File: src/rtl/alu_pkg.sv
// Shared ALU definitions: opcode encodings, arbiter FSM states and width defaults.
// Imported by alu_arbiter and by anything that needs to speak the ALU's opcode language.
package alu_pkg;

    localparam int DATA_W_DEF = 32;
    localparam int OP_W_DEF   = 4;

    localparam logic [3:0] ALU_ADD  = 4'b0000;
    localparam logic [3:0] ALU_SUB  = 4'b0001;
    localparam logic [3:0] ALU_SLL  = 4'b0010;
    localparam logic [3:0] ALU_SLT  = 4'b0011;
    localparam logic [3:0] ALU_SLTU = 4'b0100;
    localparam logic [3:0] ALU_XOR  = 4'b0101;
    localparam logic [3:0] ALU_SRL  = 4'b0110;
    localparam logic [3:0] ALU_SRA  = 4'b0111;
    localparam logic [3:0] ALU_OR   = 4'b1000;
    localparam logic [3:0] ALU_AND  = 4'b1001;
    localparam logic [3:0] ALU_BEQ  = 4'b1010;
    localparam logic [3:0] ALU_BNE  = 4'b1011;
    localparam logic [3:0] ALU_BLT  = 4'b1100;
    localparam logic [3:0] ALU_BGE  = 4'b1101;

    typedef enum logic {
        IDLE = 1'b0,
        RESP = 1'b1
    } arb_state_e;

endpackage

File: src/rtl/rr_arb2.sv
// Two-input grant with round-robin on conflict; define ALU_ARB_FIXED_PRIO_EN for
// fixed priority (port 0 always wins a conflict, i_last_grant then ignored).
module rr_arb2 (
    input  logic       i_en,
    input  logic [1:0] i_req,
    input  logic       i_last_grant,
    output logic [1:0] o_grant
);

`ifdef ALU_ARB_FIXED_PRIO_EN
    logic w_unused_last_grant;
    assign w_unused_last_grant = i_last_grant;
`endif

    // NOTE: combinational outputs get a default first so no path leaves them unassigned (no latch).
    always_comb begin
        o_grant = 2'b00;
        if (i_en) begin
            case (i_req)
                2'b01:   o_grant = 2'b01;
                2'b10:   o_grant = 2'b10;
`ifdef ALU_ARB_FIXED_PRIO_EN
                2'b11:   o_grant = 2'b01;
`else
                2'b11:   o_grant = i_last_grant ? 2'b01 : 2'b10;
`endif
                default: o_grant = 2'b00;
            endcase
        end
    end

endmodule

File: src/rtl/alu_arbiter.sv
// Shares one combinational ALU between two valid/ready requesters and buffers one response.
// Conflict policy is round-robin unless ALU_ARB_FIXED_PRIO_EN is defined (see rr_arb2).
module alu_arbiter
    import alu_pkg::*;
#(
    parameter int DATA_W = DATA_W_DEF,
    parameter int OP_W   = OP_W_DEF
) (
    input  logic              clk,
    input  logic              rst,
    input  logic              req0_valid,
    output logic              req0_ready,
    input  logic [DATA_W-1:0] req0_a,
    input  logic [DATA_W-1:0] req0_b,
    input  logic [OP_W-1:0]   req0_op,
    input  logic              req1_valid,
    output logic              req1_ready,
    input  logic [DATA_W-1:0] req1_a,
    input  logic [DATA_W-1:0] req1_b,
    input  logic [OP_W-1:0]   req1_op,
    output logic              rsp0_valid,
    input  logic              rsp0_ready,
    output logic [DATA_W-1:0] rsp0_result,
    output logic              rsp0_zero,
    output logic              rsp1_valid,
    input  logic              rsp1_ready,
    output logic [DATA_W-1:0] rsp1_result,
    output logic              rsp1_zero,
    output logic [DATA_W-1:0] alu_data_one,
    output logic [DATA_W-1:0] alu_data_two,
    output logic [OP_W-1:0]   alu_op,
    input  logic [DATA_W-1:0] alu_result,
    input  logic              alu_zero
);

    arb_state_e        r_state;
    arb_state_e        w_state_next;
    logic              r_resp_id;
    logic              r_last_grant;
    logic [DATA_W-1:0] r_result;
    logic              r_zero;

    logic              w_owner_ready;
    logic              w_can_issue;
    logic [1:0]        w_grant;
    logic              w_issue;

    // Owner draining the buffer this cycle frees it for a new op in the same cycle.
    assign w_owner_ready = r_resp_id ? rsp1_ready : rsp0_ready;
    assign w_can_issue   = !rst && ((r_state == IDLE) || w_owner_ready);

    rr_arb2 u_rr_arb2 (
        .i_en         (w_can_issue),
        .i_req        ({req1_valid, req0_valid}),
        .i_last_grant (r_last_grant),
        .o_grant      (w_grant)
    );

    assign w_issue    = |w_grant;
    assign req0_ready = w_grant[0];
    assign req1_ready = w_grant[1];

    always_comb begin
        alu_data_one = '0;
        alu_data_two = '0;
        alu_op       = '0;
        if (w_grant[0]) begin
            alu_data_one = req0_a;
            alu_data_two = req0_b;
            alu_op       = req0_op;
        end else if (w_grant[1]) begin
            alu_data_one = req1_a;
            alu_data_two = req1_b;
            alu_op       = req1_op;
        end
    end

    always_comb begin
        w_state_next = r_state;
        case (r_state)
            IDLE:    if (w_issue) w_state_next = RESP;
            RESP:    if (!w_issue && w_owner_ready) w_state_next = IDLE;
            default: w_state_next = IDLE;
        endcase
    end

    // NOTE: state registers use non-blocking assignments so every flop samples pre-edge values.
    always_ff @(posedge clk) begin
        if (rst) begin
            r_state      <= IDLE;
            r_resp_id    <= 1'b0;
            r_last_grant <= 1'b1;
            r_result     <= '0;
            r_zero       <= 1'b0;
        end else begin
            r_state <= w_state_next;
            if (w_issue) begin
                r_result     <= alu_result;
                r_zero       <= alu_zero;
                r_resp_id    <= w_grant[1];
                r_last_grant <= w_grant[1];
            end
        end
    end

    assign rsp0_valid  = (r_state == RESP) && !r_resp_id;
    assign rsp1_valid  = (r_state == RESP) &&  r_resp_id;
    assign rsp0_result = r_result;
    assign rsp1_result = r_result;
    assign rsp0_zero   = r_zero;
    assign rsp1_zero   = r_zero;

endmodule
File: config.mk
export PLATFORM = ihp-sg13g2
export DESIGN_NAME = alu_arbiter
export DESIGN_NICKNAME = d
export VERILOG_FILES = /design/src/rtl/alu_pkg.sv /design/src/rtl/rr_arb2.sv /design/src/rtl/alu_arbiter.sv
export SDC_FILE = /design/constraint.sdc
export NUM_CORES = 1
export LEC_CHECK = 0
export BUFFER_PORTS_ARGS = -buffer_cell sg13g2_buf_2
export CAP_MARGIN = 0
export CORE_MARGIN = 20
export CORE_UTILIZATION = 25
export CTS_CLUSTER_DIAMETER = 50
export DETAILED_ROUTE_END_ITERATION = 10
export SLEW_MARGIN = 20
export SYNTH_ARGS = -nofsm -noshare
export SYNTH_HDL_FRONTEND = slang
export SYNTH_HIERARCHICAL = 1
export SYNTH_SLANG_ARGS = --single-unit
File: constraint.sdc
create_clock -name clk -period 1.1 [get_ports clk]
set_clock_uncertainty 0.05 [all_clocks]
set_input_delay 0.055 -clock clk [delete_from_list [all_inputs] [get_ports clk]]
set_output_delay 0.055 -clock clk [all_outputs]
set_load 0.05 [all_outputs]
File: ihp-sg13g2_excerpts/config.mk
# Excerpt of ihp-sg13g2/config.mk
# The design's config.mk overrides what is set with ?=.
export DONT_USE_CELLS += \
sg13g2_lgcp_1 \
sg13g2_sighold \
sg13g2_slgcp_1 \
sg13g2_dfrbp_2
export IO_PLACER_V ?= Metal2
export IO_PLACER_H ?= Metal3
export MIN_ROUTING_LAYER    ?= Metal2
export MAX_ROUTING_LAYER    ?= Metal5
File: ihp-sg13g2_excerpts/tech.lef
# Excerpt of ihp-sg13g2/lef/sg13g2_tech.lef
LAYER Metal1
  TYPE ROUTING ;
  DIRECTION HORIZONTAL ;
  PITCH 0.42 ;
  WIDTH 0.16 ;
END Metal1
LAYER Metal2
  TYPE ROUTING ;
  DIRECTION VERTICAL ;
  PITCH 0.48 ;
  WIDTH 0.20 ;
END Metal2
LAYER Metal3
  TYPE ROUTING ;
  DIRECTION HORIZONTAL ;
  PITCH 0.42 ;
  WIDTH 0.20 ;
END Metal3
LAYER Metal4
  TYPE ROUTING ;
  DIRECTION VERTICAL ;
  PITCH 0.48 ;
  WIDTH 0.20 ;
END Metal4
LAYER Metal5
  TYPE ROUTING ;
  DIRECTION HORIZONTAL ;
  PITCH 0.42 ;
  WIDTH 0.20 ;
END Metal5
# Excerpt of ihp-sg13g2/lef/sg13g2_stdcell.lef
SITE CoreSite
  CLASS CORE ;
  SIZE 0.48 BY 3.78 ;
END CoreSite
File: ihp-sg13g2_excerpts/setRC.tcl
# Excerpt of ihp-sg13g2/setRC.tcl
# Resistance in kohm and capacitance in pF, per um of wire. Final timing uses extracted values instead.
set_layer_rc -layer Metal2 -resistance 2.53519E-03 -capacitance 1.69121E-04
set_layer_rc -layer Metal3 -resistance 1.54329E-03 -capacitance 1.82832E-04
set_layer_rc -layer Metal4 -resistance 6.31424E-04 -capacitance 1.66454E-04
set_layer_rc -layer Metal5 -resistance 6.84051E-04 -capacitance 8.57431E-05
set_wire_rc -signal -resistance 2.07259E-03 -capacitance 1.73072E-04
set_wire_rc -clock -resistance 2.48603E-03 -capacitance 1.44812E-04
File: ihp-sg13g2_excerpts/cells.lib
/* Excerpt of the cell library that the flow read, with its values unchanged. It holds, for a
   selection of cell families, the type with the most instances after synthesis (run 1). It also
   covers part of the worst setup path after layout (run 1). Delay tables are given for some arcs of
   that path. Where several tables fit an arc's edges, the slowest sets its delay; tables that set
   no delay on this path are left out. Everything else is left out. */
/* ihp-sg13g2/lib/sg13g2_stdcell_typ_1p20V_25C.lib */
library (sg13g2_stdcell_typ_1p20V_25C) {
  delay_model : table_lookup;
  capacitive_load_unit (1,pf);
  leakage_power_unit : "1pW";
  time_unit : "1ns";
  voltage_unit : "1V";
  nom_temperature : 25;
  nom_voltage : 1.2;
  operating_conditions (sg13g2_stdcell_typ_1p20V_25C) {
    process : 1;
    temperature : 25;
    voltage : 1.2;
  }
  lu_table_template (TIMING_DELAY_7x7ds1) {
    variable_1 : input_net_transition;
    variable_2 : total_output_net_capacitance;
  }
  cell (sg13g2_a22oi_1) {
    area : 10.8486;
    cell_leakage_power : 138.865;
    pin (Y) {
      direction : "output";
      function : "!((A1*A2)+(B1*B2))";
      timing () {
        related_pin : "B2";
        timing_sense : negative_unate;
        timing_type : combinational;
        when : "(A1 * !A2)";
        cell_fall (TIMING_DELAY_7x7ds1) {
          index_1 ("0.0186, 0.0966, 0.174, 0.3294, 0.6408, 1.263, 2.5074");
          index_2 ("0.001, 0.0234, 0.039, 0.0648, 0.108, 0.18, 0.3");
          values ( \
            "0.0346027, 0.128508, 0.192537, 0.297978, 0.474808, 0.768829, 1.25867", \
            "0.0598503, 0.170419, 0.23514, 0.340913, 0.517417, 0.811947, 1.30177", \
            "0.0741788, 0.206527, 0.275347, 0.382694, 0.559502, 0.853616, 1.34394", \
            "0.0935818, 0.263053, 0.343488, 0.461037, 0.642365, 0.936887, 1.42612", \
            "0.1207, 0.346919, 0.449692, 0.590871, 0.795374, 1.10384, 1.59528", \
            "0.156251, 0.466003, 0.601299, 0.786018, 1.0386, 1.39681, 1.92503", \
            "0.202641, 0.623543, 0.812434, 1.06019, 1.39482, 1.84742, 2.47895" \
          );
        }
      }
    }
    pin (A1) {
      direction : "input";
      capacitance : 0.00310361;
    }
    pin (A2) {
      direction : "input";
      capacitance : 0.00309569;
    }
    pin (B1) {
      direction : "input";
      capacitance : 0.00303787;
    }
    pin (B2) {
      direction : "input";
      capacitance : 0.00301539;
    }
  }
  cell (sg13g2_buf_1) {
    area : 7.2576;
    cell_leakage_power : 110.317;
    pin (X) {
      direction : "output";
      function : "A";
    }
    pin (A) {
      direction : "input";
      capacitance : 0.00226339;
    }
  }
  cell (sg13g2_inv_1) {
    area : 5.4432;
    cell_leakage_power : 63.0032;
    pin (Y) {
      direction : "output";
      function : "!(A)";
    }
    pin (A) {
      direction : "input";
      capacitance : 0.00286745;
    }
  }
  cell (sg13g2_nand2_1) {
    area : 7.2576;
    cell_leakage_power : 81.2456;
    pin (Y) {
      direction : "output";
      function : "!(A*B)";
    }
    pin (A) {
      direction : "input";
      capacitance : 0.00288593;
    }
    pin (B) {
      direction : "input";
      capacitance : 0.00297812;
    }
  }
  cell (sg13g2_nand3_1) {
    area : 9.072;
    pin (Y) {
      direction : "output";
      function : "!(A*B*C)";
      timing () {
        related_pin : "A";
        timing_sense : negative_unate;
        timing_type : combinational;
        cell_rise (TIMING_DELAY_7x7ds1) {
          index_1 ("0.0186, 0.0966, 0.174, 0.3294, 0.6408, 1.263, 2.5074");
          index_2 ("0.001, 0.0234, 0.039, 0.0648, 0.108, 0.18, 0.3");
          values ( \
            "0.0256186, 0.0893872, 0.132626, 0.204086, 0.323584, 0.523091, 0.854981", \
            "0.0492942, 0.132368, 0.176997, 0.248766, 0.368561, 0.568178, 0.900278", \
            "0.0610425, 0.166523, 0.216295, 0.290763, 0.410918, 0.610094, 0.942383", \
            "0.0764684, 0.219743, 0.282208, 0.3685, 0.496372, 0.6983, 1.03041", \
            "0.093772, 0.296743, 0.380926, 0.493789, 0.64748, 0.868578, 1.20932", \
            "0.109851, 0.394886, 0.516224, 0.669968, 0.874703, 1.14801, 1.53438", \
            "0.116703, 0.512206, 0.685813, 0.909425, 1.19502, 1.56868, 2.06045" \
          );
        }
      }
    }
    pin (A) {
      direction : "input";
      capacitance : 0.00287977;
    }
    pin (B) {
      direction : "input";
      capacitance : 0.00300949;
    }
    pin (C) {
      direction : "input";
      capacitance : 0.00297917;
    }
  }
}
Word level (Yosys, flattened, before mapping)
Cells that the tools add are included.
{ "op_classes": {"n_mul": 0, "div": 0, "n_mux": 13, "reduce_logical": 9, "n_lt_le_gt_ge": 0, "n_bitwise": 1, "n_addsub": 0, "n_eq_ne": 3, "shifts": 0} }
{ "op_table": {"columns": ["operator", "count"], "rows": [
  ["two-way mux 32 bit", 4],
  ["two-way mux 4 bit", 2],
  ["case mux 2 bit (3 select lines)", 1],
  ["equality test 2 bit, second input constant", 2],
  ["logical AND 1 bit", 4],
  ["two-way mux 2 bit", 2],
  ["zero test 1 bit", 3],
  ["two-way mux 1 bit", 3],
  ["equality test 2 x 1 -> 1 bit, second input constant", 1],
  ["case mux 1 bit (2 select lines)", 1],
  ["OR reduction 2 bit", 1],
  ["logical OR 1 bit", 1],
  ["inverter 1 bit", 1]
]} }
{ "totals": {"n_memories": 0, "word_cells": 31, "output_inout_bits": 138, "ramBits": 0, "latchBits": 0, "reg_bits": 36, "rom_bits": 0} }

Depth between registers and ports, before layout
Gate-level depths: netlist (run 1).
{ "depth": {"ltp_word": 9, "mapped_depth": 12, "ltp_nobuf": 8} }

By module
Netlist (run 1), hierarchy kept.
{ "modules_own_cells": {"columns": ["module", "cells_per_inst", "area_each_um2", "instances", "seq_area_each_um2"], "rows": [
  ["alu_arbiter", 348, 4669.5, 1, 1763.6],
  ["rr_arb2", 5, 56.2, 1, 0.0]
]} }

Worst setup path before layout (run 1)
Ideal clock, no wire load.
{ "synth_path": {"path_type": "register -> output", "startpoint": "reg r_resp_id", "endpoint": "out alu_data_two[25]", "path_slack_ns": -0.447, "t_required_ns": 0.995, "path_stages_with_launch": 12, "arrival_ns": 1.442, "path_cell_list": "dfrbpq_1 -> nand2b_1 -> nand3_1 -> nor2b_1 -> nand2_2 -> a21oi_2 -> nor2b_2 -> buf_2 -> buf_8 -> buf_8 -> a22oi_1 -> inv_1"} }
{ "synth_between": {"elab_chain_cells": 6} }
{ "synth_lines": {"columns": ["element", "line_no", "text"], "rows": [
  ["start, declared", "alu_arbiter.sv:38", "logic r_resp_id;"],
  ["start signal, assigned", "alu_arbiter.sv:100", "r_resp_id <= w_grant[1];"],
  ["two-way mux 1 bit", "alu_arbiter.sv:49", "assign w_owner_ready = r_resp_id ? rsp1_ready : rsp0_ready;"],
  ["logical OR 1 bit", "alu_arbiter.sv:50", "assign w_can_issue = !rst && ((r_state == IDLE) || w_owner_ready);"],
  ["logical AND 1 bit", "alu_arbiter.sv:50", null],
  ["named net w_can_issue", "alu_arbiter.sv:44", "logic w_can_issue;"],
  ["two-way mux 2 bit", "rr_arb2.sv:18", "if (i_en) begin"],
  ["named net req1_ready", "alu_arbiter.sv:17", "output logic req1_ready,"],
  ["two-way mux 32 bit", "alu_arbiter.sv:71", "end else if (w_grant[1]) begin"],
  ["two-way mux 32 bit", "alu_arbiter.sv:67", "if (w_grant[0]) begin"],
  ["end, declared", "alu_arbiter.sv:30", "output logic [DATA_W-1:0] alu_data_two,"]
]} }
The timed path passes the listed nets, and every way through them passes these cells.

Worst setup path in the final report (run 1)
{ "layout_path": {"startpoint": "reg r_resp_id", "endpoint": "out alu_data_one[10]"} }
{ "layout_between": {"elab_chain_cells": 6} }
{ "layout_lines": {"columns": ["element", "line_no", "text"], "rows": [
  ["two-way mux 1 bit (*)", "alu_arbiter.sv:49", null],
  ["logical OR 1 bit (*)", "alu_arbiter.sv:50", null],
  ["logical AND 1 bit (*)", "alu_arbiter.sv:50", null],
  ["named net w_can_issue", "alu_arbiter.sv:44", null],
  ["two-way mux 2 bit (*)", "rr_arb2.sv:18", null],
  ["two-way mux 32 bit", "alu_arbiter.sv:71", null],
  ["two-way mux 32 bit (*)", "alu_arbiter.sv:67", null],
  ["end, declared", "alu_arbiter.sv:29", "output logic [DATA_W-1:0] alu_data_one,"]
]} }
Mark *: on every way through the listed nets, which the timed path passes. The rest lies on a longest branch.

Use of the excerpt's cells after synthesis (run 1)
{ "synth_cells_by_type": {"columns": ["cell_type", "count", "area_um2"], "rows": [
  ["inv_1", 71, 386.5],
  ["a22oi_1", 68, 737.7],
  ["buf_1", 41, 297.6],
  ["nand2_1", 38, 275.8],
  ["nand3_1", 1, 9.1],
  ["other types (16)", 134, 3019.2],
  ["all cells", 353, 4725.8]
]} }

Cell delays on the worst setup path of the routed design (run 1)
Extracted parasitics: loads include the wires, and delays are computed at the effective capacitance, not at the whole load.
{ "layout_launch": {"path_type": "register -> output", "launch_clk_at_ns": 0.2155} }
{ "layout_arcs": {"columns": ["cell_type", "pins", "edges", "input_wire_delay_ns", "in_slew_ns", "fanout", "load_cap_pF", "arc_delay_ns", "out_arrival_ns"], "rows": [
  ["dfrbpq_2", "CLK -> Q", "rise -> fall", 0.0000, 0.0427, 3, 0.0105, 0.1913, 0.4069],
  ["nand2b_1", "A_N -> Y", "fall -> fall", 0.0001, 0.0298, 1, 0.0038, 0.0790, 0.4860],
  ["nand3_1", "A -> Y", "fall -> rise", 0.0000, 0.0365, 2, 0.0063, 0.0473, 0.5333],
  ["nor2b_2", "B_N -> Y", "rise -> rise", 0.0000, 0.0470, 2, 0.0141, 0.1309, 0.6643],
  ["nand2_2", "A -> Y", "rise -> fall", 0.0001, 0.0756, 1, 0.0083, 0.0614, 0.7259],
  ["a21oi_2", "B1 -> Y", "fall -> rise", 0.0001, 0.0454, 2, 0.0078, 0.0700, 0.7960],
  ["nor2b_2", "B_N -> Y", "rise -> rise", 0.0001, 0.0608, 3, 0.0282, 0.1795, 0.9756],
  ["buf_8", "A -> X", "rise -> rise", 0.0003, 0.1369, 6, 0.0690, 0.1330, 1.1089],
  ["buf_8", "A -> X", "rise -> rise", 0.0020, 0.0501, 3, 0.0124, 0.0756, 1.1865],
  ["a22oi_1", "B2 -> Y", "rise -> fall", 0.0001, 0.0212, 1, 0.0124, 0.0832, 1.2698],
  ["inv_2", "A -> Y", "fall -> rise", 0.0002, 0.0946, 1, 0.0142, 0.0598, 1.3297],
  ["buf_8", "A -> X", "rise -> rise", 0.0004, 0.0478, 1, 0.0551, 0.0908, 1.4209]
]} }
{ "layout_path_end": {"arrival_ns": 1.4220, "t_required_ns": 0.9950, "path_slack_ns": -0.4270} }

==> flow_metrics.tcl, run 1 <==
set metrics [dict create \
    yosys_most_used_dff "dfrbpq_1" \
    critPathLaunchType "register" \
    peakVddDrop_mv 8.484 \
    synth.cell_area_sq_um 4728 \
    crit_required_ps 1000 \
    p_per_area_nw_per_um2 437.3 \
    finalSetupViolCount 106 \
    period_share 1.388 \
    syn_avg_cell_area_sq_um 13.39 \
    core.rowCount 35 \
    io_buffers 312 \
    worst_slew_pin_slew_ps 243.6 \
    hold_class "input port to register" \
    reg2reg_setup_slack_ps -290 \
    grt_usage 0.09478 \
    slew_headroom 0.9029 \
    place_ws_ps -239.0 \
    n_tap_cell 0 \
    power.leakage_nw 615.8 \
    worstReg2RegEnd "rsp0_result[10]$_SDFFE_PP0P_" \
    wl_per_cell_microns 31.33 \
    end_kind "output port" \
    die_y_microns 177.5 \
    vias_per_cell 5.159 \
    die_area_sq_um 31520 \
    max_freq_mhz 654.9 \
    num_antenna_cells 0 \
    areaGrowthSynthToFinish_pct 126.4 \
    crit_chain "nand2b_1 -> nand3_1 -> nor2b_2 -> nand2_2 -> a21oi_2 -> nor2b_2 -> buf_8 -> buf_8 -> a22oi_1 -> inv_2 -> buf_8" \
    grt_pass1_vias 3927 \
    drive_above_1_share 0.7321 \
    reg2reg_depth 12 \
    firstDrtPassIters 4 \
    place_congestion 0.5922 \
    finalNonFillerCells 754 \
    dp_hpwl_mm 18.13 \
    period_needed_ps 1527 \
    overflow 0 \
    grt_max_degree 9 \
    ant_nets 0 \
    cp-endpoint "alu_data_one[10]" \
    dp_cells 698 \
    cts_tree "built" \
    crit_family "simple AND/OR/NAND/NOR gates" \
    slowest_delay_ps 190 \
    drv_fanout 0 \
    clk_pin_slew_worst_paths_ps 40 \
    dr_total_vias 3890 \
    arrival_ps 1420 \
    root_buffer "buf_4" \
    cp.depth 11 \
    antenna_found_initial 0 \
    startpoint "r_resp_id$_SDFFE_PP0P_" \
    rsz0062_at_grt "true" \
    wirelength_mm 23.62 \
    initial_core_util 0.2603 \
    max-cap-violations 0 \
    drv_slew 0 \
    setup_slack_ps -427.0 \
    synth.distinct_cells 21 \
    drc 0 \
    worst_path_most_repeated_cell "buf_8" \
    p_total_mw 4.681 \
    numCtsBuffers 9 \
    io_pins 313 \
    synth-seq-cells 36 \
    yosysWarnings 4 \
    wl_metal3_mm 9.174 \
    clock-sinks 36 \
    status "finished, violations left" \
    cts_max_level 3 \
    clk_latency_ps 220 \
    hold_violations 0 \
    violations "negative setup slack" \
    cts_max_path_buffers 2 \
    wl_metal2_mm 13.37 \
    fin_nets 927 \
    netlist_instances 353 \
    core_region_area_sq_um 18160 \
    grt_pass1_wl_mm 32.39 \
    yosysSeqAreaShare 0.3732 \
    drt_iter0_drc 299 \
    critical_path.slowest_cell "dfrbpq_2" \
    cp_num_buf_inv 4 \
    critPathMaxFanout 6 \
    critPathKind "register to output port" \
    die_w_microns 177.5 \
    metal4_length_mm 1.072 \
    r2r_start "r_resp_id$_SDFFE_PP0P_" \
]
==> timing repair <==
item | 4_1_cts | 5_1_grt
pin swaps | 38 | 14
setup buffers | 4 | 7
endpoints found under the hold margin | 33 | 0
cloned | 0 | 0
resized for setup | 171 | 41
hold buffers | 33 | 0
setup endpoints to repair | 105 | 106
==> routing by layer <==
layer	vias to the layer above	track usage	share of wire
Metal1	1910	-	-
Metal2	1821	0.2606	0.57
Metal3	159	0.1303	0.39
Metal4	0	0.004490	0.045
Metal5	-	0	0
==> report_power, final <==
part / internal (mW) / switching, mW / total, mW
combinational: 1.02 / 1.11 / 2.13
sequential: 1.87 / 0.0477 / 1.92
clock: 0.311 / 0.319 / 0.630
==> cell families after synthesis <==
| family | share of synthesized area |
|---|---|
| buf+inv | 0.2112 |
| flops | 0.3732 |
| simple gates | 0.1494 |
| compound gates | 0.2648 |
| other cells | 0.001536 |
==> synthesized netlist by cell type (2+ instances only) <==
master    number  area share
buf_4          2      0.0061
buf_1         41       0.063
a21oi_1        6       0.012
nand2_1       38       0.058
buf_8          9       0.045
dfrbpq_1      36        0.37
a21oi_2       31       0.095
nor2b_1        2      0.0038
nand2_2       31       0.071
nor2_1         2      0.0031
inv_1         71       0.082
a22oi_1       68        0.16
buf_2          8       0.015
==> flip-flops by register name, summed over array words and instances, names as in the netlist <==
register      count
rsp0_result      32
r_resp_id         1
r_state           1
rsp0_zero         1
r_last_grant      1
==> placed cells by master (no fill, tap or decap), types with 2 or more instances in the layout <==
cell type and instances:
dlygate4sd3_1 33, tiehi 36, a21oi_2 36, buf_8 103
dfrbpq_1 35, buf_2 253, nor2b_2 2, buf_16 12
nand2_1 4, buf_4 9, a22oi_1 68, nor2_2 2
inv_1 6, nand2_2 65, inv_2 69, buf_1 12
==> worst min-delay path: cells and delay by family <==
family	cells	cell delay, ps
AO/OA/AOI/OAI	1	40
buffers and inverters	2	210
==> area by class of cell <==
type / instances / area (sq um)
multi-input combinational: 185 / 2117
inverter: 71 / 511.7
clock inverter: 4 / 21.77
clock buffer: 9 / 130.6
fill: 928 / 7459
tie: 36 / 261.3
sequential: 36 / 1765
timing repair buffer: 413 / 5895
==> metrics by stage <==
stage	TNS [ps]	utilization	hold WS (ps)	instance area, sq um
final	-36240	0.5893	85.10	10700
after global routing	-47050	0.5893	84.67	10700
after CTS	-36330	0.5665	82.53	10290
after detailed placement	-19890	0.4552	179.7	8268
after global placement	-15220	0.4552	176.5	8268
after floorplan	-30150	-	106.7	5423
==> worst min-delay path by stage <==
| stage | startpoint | end | slack, ps | depth (start not counted) |
|---|---|---|---|---|
| floorplan | alu_result[12] | rsp0_result[12]$_SDFFE_PP0P_ | 110 | 2 |
| global placement | alu_result[26] | rsp0_result[26]$_SDFFE_PP0P_ | 180 | 3 |
| detailed placement | alu_result[0] | rsp0_result[0]$_SDFFE_PP0P_ | 180 | 3 |
| CTS | rst | rsp0_result[12]$_SDFFE_PP0P_ | 80 | 3 |
| global route | rst | rsp0_result[12]$_SDFFE_PP0P_ | 80 | 3 |
| finish | rst | rsp0_result[12]$_SDFFE_PP0P_ | 90 | 3 |
(Power assumes the default switching activity.)
==> run 2, diff against run 1 <==
Settings changed: PLACE_DENSITY set to 0.69.
Clock period 1.1 ns to 1.4 ns, I/O delays scaled along.
==> run 2 against run 1 <==
  * The flow still finishes with violations (negative setup slack)
  * Setup slack better by 250 ps
  * Cell area is 1.8% lower
  * Via count is 4.3% lower
  * Non-clock buffer count stayed put
  * Critical path depth is 1 higher
  * Clock power is 16% lower
==> flow_metrics.tcl, run 2 (synthesized netlist as in run 1, its figures left out) <==
set metrics [dict create \
    finalSetupViolCount 68 \
    cp.depth 12 \
    crit_family "simple AND/OR/NAND/NOR gates" \
    dp_cells 692 \
    layout_common_cells "buf_2, buf_8, a22oi_1, inv_2, nand2_2" \
    slew_headroom 0.9001 \
    p_total_mw 3.660 \
    cts_max_level 3 \
    critPathMaxFanout 8 \
    critPathLaunchType "register" \
    period_needed_ps 1578 \
    die_w_microns 177.5 \
    critical_path.slowest_cell "dfrbpq_2" \
    cts_tree "built" \
    areaGrowthSynthToFinish_pct 122.3 \
    max-cap-violations 0 \
    drv_slew 0 \
    period_share 1.127 \
    violations "negative setup slack" \
    status "finished, violations left" \
    drv_fanout 0 \
    hold_class "input port to register" \
    postLayoutCellArea_sq_um 10510 \
    io_pins 313 \
    initial_core_util 0.2603 \
    num_antenna_cells 0 \
    max_freq_mhz 633.8 \
    cts_max_path_buffers 2 \
    grt_pass1_vias 3816 \
    drive_above_1_share 0.7107 \
    vias_per_cell 4.919 \
    n_tap_cell 0 \
    finalSetupTns_ps -7748 \
    hold_violations 0 \
    placed_cell_area_sq_um 7914 \
    largest_reg_flops 32 \
    setup_slack_ps -177.7 \
    root_buffer "buf_4" \
    firstDrtPassIters 4 \
    arrival_ps 1460 \
    die_area_sq_um 31520 \
    worst_slew_pin_slew_ps 250.6 \
    grt_usage 0.08809 \
    reg2reg_depth 11 \
    ant_nets 0 \
    final_core_util 0.5787 \
    die_y_microns 177.5 \
    core_region_area_sq_um 18160 \
    grt_max_degree 9 \
    critPathKind "register to output port" \
    fin_nets 927 \
    dr_total_vias 3724 \
    wl_per_cell_microns 30.04 \
    clk_pin_slew_worst_paths_ps 40 \
    numCtsBuffers 9 \
    clk_latency_ps 220 \
    overflow 0 \
    finalNonFillerCells 757 \
    clock-sinks 36 \
    drc 0 \
    crit_required_ps 1280 \
    antenna_found_initial 0 \
    drt_iter0_drc 223 \
    layout_commonest_cell "buf_2" \
    core.rowCount 35 \
    end_kind "output port" \
    p_per_area_nw_per_um2 348.2 \
    wirelength_mm 22.74 \
    grt_pass1_wl_mm 30.14 \
    slowest_delay_ps 190 \
    hold_depth 5 \
    cp_num_buf_inv 5 \
    place_congestion 0.6539 \
    dp_hpwl_mm 16.94 \
    peakVddDrop_mv 6.932 \
    io_buffers 312 \
    rsz0062_at_grt "true" \
    crit_chain "nand2b_1 -> nand3_1 -> nor2b_2 -> nand2_2 -> a21oi_2 -> nor2b_2 -> buf_2 -> buf_8 -> buf_16 -> a22oi_1 -> inv_2 -> buf_8" \
    power.leakage_nw 611.9 \
]
## run 2: cell count changes in the layout (fill, tap and decap cells not counted), sizes merged
| cell | before | now |
|---|---|---|
| buf | 389 | 390 |
| dlygate4sd3 | 33 | 35 |
## run 2: per-stage QoR
stage | worst slack, ps | hold WS (ps)
2_1_floorplan | -53.86 | 124.6
3_3_place_gp | -24.69 | 188.6
3_5_place_dp | -53.38 | 185.5
4_1_cts | -157.3 | 94.94
5_1_grt | -300.1 | 119.4
6_report | -177.7 | 98.11
## run 2: cell type report
| class | instances | area, sq um |
|---|---|---|
| clock inverter | 4 | 21.77 |
| clock buffer | 12 | 152.4 |
| fill | 973 | 7651 |
| multi-input combinational | 185 | 2103 |
| sequential | 36 | 1765 |
| tie | 36 | 261.3 |
| timing repair buffer | 413 | 5697 |
| inverter | 71 | 509.8 |
## run 2: tightest hold or removal path, delay by kind of cell
| kind | cells | cell delay (ps) |
|---|---|---|
| compound gates | 1 | 50 |
| buf+inv | 2 | 120 |
| simple gates | 2 | 100 |
## run 2: worst paths after layout
path                           startpoint                            to  slack (ps)
max                r_resp_id$_SDFFE_PP0P_              alu_data_two[19]        -180
min                            rsp0_ready            r_state$_SDFF_PP0_         100
max reg2reg        r_resp_id$_SDFFE_PP0P_   rsp0_result[2]$_SDFFE_PP0P_          60
min reg2reg  rsp0_result[30]$_SDFFE_PP0P_  rsp0_result[30]$_SDFFE_PP0P_         260
## run 2: what timing repair did
item,4_1_cts,5_1_grt
setup endpoints to repair,97,100
pin swaps,53,71
hold buffers,35,0
setup buffers,7,7
cloned,0,0
hold endpoints to repair,35,0
gates resized for setup,144,85
## run 2: where the power goes
group | internal [mW] | switching (mW)
registers | 1.47 | 0.0373
clock network | 0.268 | 0.262
logic | 0.762 | 0.861
## run 2: layer usage
metal,global-route usage,vias to the layer above,routed length [microns]
Metal1,-,1916,-
Metal2,0.2273,1736,12710
Metal3,0.1358,72,9579
Metal4,0,0,454
Metal5,0,-,0
==> run 3, diff against run 2 <==
Settings changed: PLACE_DENSITY 0.69 to 0.6, SYNTH_HIERARCHICAL 1 to unset.
==> run 3 against run 2 <==
  * The run now ends clean
  * Maximum frequency up 20%
  * Critical path depth fell by 5
  * Via count grew 56%
  * Synthesized area increased by 67%
  * Cell area up 9.7%
  * Die area increased by 51%
  * Combinational power is 7% higher
  * Register-to-register slack gained 120 ps
  * Utilization fell by 21 points
  * Setup slack gained 260 ps
  * Wire length grew 30%
  * First-iteration DRC count shrank 5.4%
  * Largest power group unchanged
==> flow_metrics.tcl, run 3 <==
set metrics [dict create \
    antenna_found_initial 0 \
    dp_hpwl_mm 25.09 \
    end_kind "output port" \
    synth_top_area_frac 0.2230 \
    max_freq_mhz 759.3 \
    clk_pin_slew_worst_paths_ps 30 \
    place_congestion 0.6525 \
    critPathLaunchType "register" \
    switchingPower_mw 1.499 \
    dr_total_vias 5820 \
    overflow 0 \
    grt_usage 0.07923 \
    die_area_sq_um 47460 \
    reg2reg_setup_slack_ps 180 \
    power.leakage_nw 1269 \
    wirelength_mm 29.47 \
    numCtsBuffers 9 \
    drv_fanout 0 \
    synth.cell_area_sq_um 7907 \
    status "completed" \
    syn_avg_cell_area_sq_um 12.07 \
    worst_slew_pin_slew_ps 188.1 \
    peakVddDrop_mv 4.710 \
    final_core_util 0.3735 \
    cts_max_level 3 \
    netlist_instances 655 \
    io_buffers 312 \
    drive_above_1_share 0.3558 \
    critPathMaxFanout 8 \
    num_antenna_cells 0 \
    max-cap-violations 0 \
    holdPathEnd "rsp0_result[17]$_SDFFE_PP0P_" \
    grt_pass1_wl_mm 43.02 \
    ctsHoldBuffers 0 \
    period_share 0.9408 \
    postLayoutCellArea_sq_um 11530 \
    p_per_area_nw_per_um2 357.5 \
    synth.area.top_cells "dfrbpq_1, nand4_1, nand3_1" \
    hold_depth 3 \
    clock-sinks 36 \
    synth-seq-cells 36 \
    clockPowerShare 0.190 \
    crit_required_ps 1280 \
    drc 0 \
    r2r_start "r_resp_id$_SDFFE_PP0P_" \
    arrival_ps 1200 \
    critPathKind "register to output port" \
    place_ws_ps 70.75 \
    fin_nets 1210 \
    core_region_area_sq_um 30880 \
    yosysWarnings 1 \
    slew_headroom 0.9250 \
    cts_max_path_buffers 2 \
    crit_chain "mux2_1 -> o21ai_1 -> buf_8 -> buf_8 -> buf_4 -> a21oi_1 -> buf_4" \
    areaGrowthSynthToFinish_pct 45.87 \
    hold_class "input port to register" \
    min-delay-start "alu_result[17]" \
    hold_violations 0 \
    yosys.area.top_type "dfrbpq_1" \
    drv_slew 0 \
    combPwrFrac 0.422 \
    core.rowCount 46 \
    die_y_microns 217.8 \
    largest_reg_flops 32 \
    switching_share 0.3635 \
    cts_tree "built" \
    period_needed_ps 1317 \
    finalSetupViolCount 0 \
    layout_commonest_cell "buf_2" \
    intPower_mw 2.623 \
    critical_path.slowest_cell "dfrbpq_2" \
    wl_per_cell_microns 28.42 \
    synth.distinct_cells 24 \
    vias_per_cell 5.612 \
    drt_iter0_drc 211 \
    placed_cell_area_sq_um 10870 \
    initial_core_util 0.2561 \
    yosys_most_used_dff "dfrbpq_1" \
    power_frac_seq 0.388 \
    yosysMostFrequentCell "nand2_1" \
    slowest_delay_ps 190 \
    cp_num_buf_inv 4 \
    crit_family "buffers and inverters" \
    grt_pass1_vias 6065 \
    root_buffer "buf_8" \
    synthTopCellsByCount "nand2_1, nand3_1, nand4_1" \
    n_tap_cell 0 \
    clk_latency_ps 170 \
    die_w_microns 217.8 \
    setup_slack_ps 82.93 \
    grt_max_degree 9 \
    io_pins 313 \
    ant_nets 0 \
    worstReg2RegEnd "rsp0_result[10]$_SDFFE_PP0P_" \
    reg2reg_depth 6 \
    rsz0062_at_grt "true" \
    yosysSeqAreaShare 0.2230 \
    layout_common_cells "buf_2, nand2_1, buf_1" \
    firstDrtPassIters 4 \
]
run 3: cell count changes after synthesis, moves of 19 or more:
| cell | previous run | this run |
|---|---|---|
| a21oi_1 | 6 | 69 |
| a22oi_1 | 68 | 0 |
| buf_1 | 41 | 60 |
| buf_2 | 8 | 34 |
| a21oi_2 | 31 | 0 |
| nand4_1 | 0 | 99 |
| a21o_1 | 0 | 68 |
| inv_1 | 71 | 2 |
| or3_1 | 0 | 33 |
| nand2_1 | 38 | 102 |
| nand2_2 | 31 | 1 |
| nand3_1 | 1 | 101 |
run 3: how the worst max path moves through the flow:
stage	from	end	slack [ps]	depth (start not counted)
finish	r_resp_id$_SDFFE_PP0P_	alu_data_one[2]	80	7
detailed placement	r_resp_id$_SDFFE_PP0P_	rsp0_result[10]$_SDFFE_PP0P_	70	6
global placement	r_resp_id$_SDFFE_PP0P_	rsp0_result[10]$_SDFFE_PP0P_	110	6
global route	r_resp_id$_SDFFE_PP0P_	alu_data_two[13]	-20	7
floorplan	r_resp_id$_SDFFE_PP0P_	alu_data_two[26]	270	6
CTS	r_resp_id$_SDFFE_PP0P_	alu_data_two[5]	5	7
run 3: kinds of logic (layout without fill, tap and decap cells):
| group | Yosys count | count (layout) | share of synthesized area |
|---|---|---|---|
| buffers and inverters | 126 | 473 | 0.1634 |
| other | 1 | 36 | 0.0009179 |
| AOI/OAI and AO/OA | 141 | 141 | 0.1930 |
| and+or+nand+nor | 350 | 350 | 0.4174 |
| DFF | 36 | 36 | 0.2230 |
| muxes | 1 | 1 | 0.002295 |
run 3: area by class of cell:
cell class,count,area (sq um)
Inverter,3,18.14
Timing Repair Buffer,457,4404
Fill cell,2088,19350
Multi-Input combinational cell,492,4850
Sequential cell,36,1767
Tie cell,36,261.3
Clock inverter,4,21.77
Clock buffer,9,212.3
run 3: per-layer routing:
metal	GRT usage	wire length (microns)
Metal2	0.1669	13440
Metal3	0.1508	15730
Metal4	0	288
Metal5	0	10
run 3: timing repair:
action                                 in CTS  in global routing
endpoints found under the hold margin       0                  0
pin swaps                                   0                  1
setup buffers                               0                  3
setup endpoints to repair                  33                 78
gates resized for setup                     8                 75
run 3: metrics by stage:
| stage | instances | setup TNS [ps] | power [mW] | hold WS (ps) |
|---|---|---|---|---|
| 2_1_floorplan | 690 | 0 | 2.727 | 158.1 |
| 3_3_place_gp | 1021 | 0 | 3.262 | 239.2 |
| 3_5_place_dp | 1021 | 0 | 3.271 | 240.5 |
| 4_1_cts | 1034 | 0 | 4.064 | 49.61 |
| 5_1_grt | 1037 | -130.6 | 4.313 | 53.00 |
| 6_report | 1037 | 0 | 4.123 | 58.05 |
run 3: tightest hold or removal path, delay by kind of cell:
kind	cells	cell delay, ps
buffers and inverters	1	60
AND/OR/NAND/NOR	2	110
run 3: power groups by stage:
stage          combinational [mW]  clock [mW]  sequential (mW)
2_1_floorplan               0.980           0             1.75
4_1_cts                      1.67       0.796             1.60
3_5_place_dp                 1.66           0             1.61
6_report                     1.74       0.784             1.60
3_3_place_gp                 1.65           0             1.61
5_1_grt                      1.86       0.841             1.62
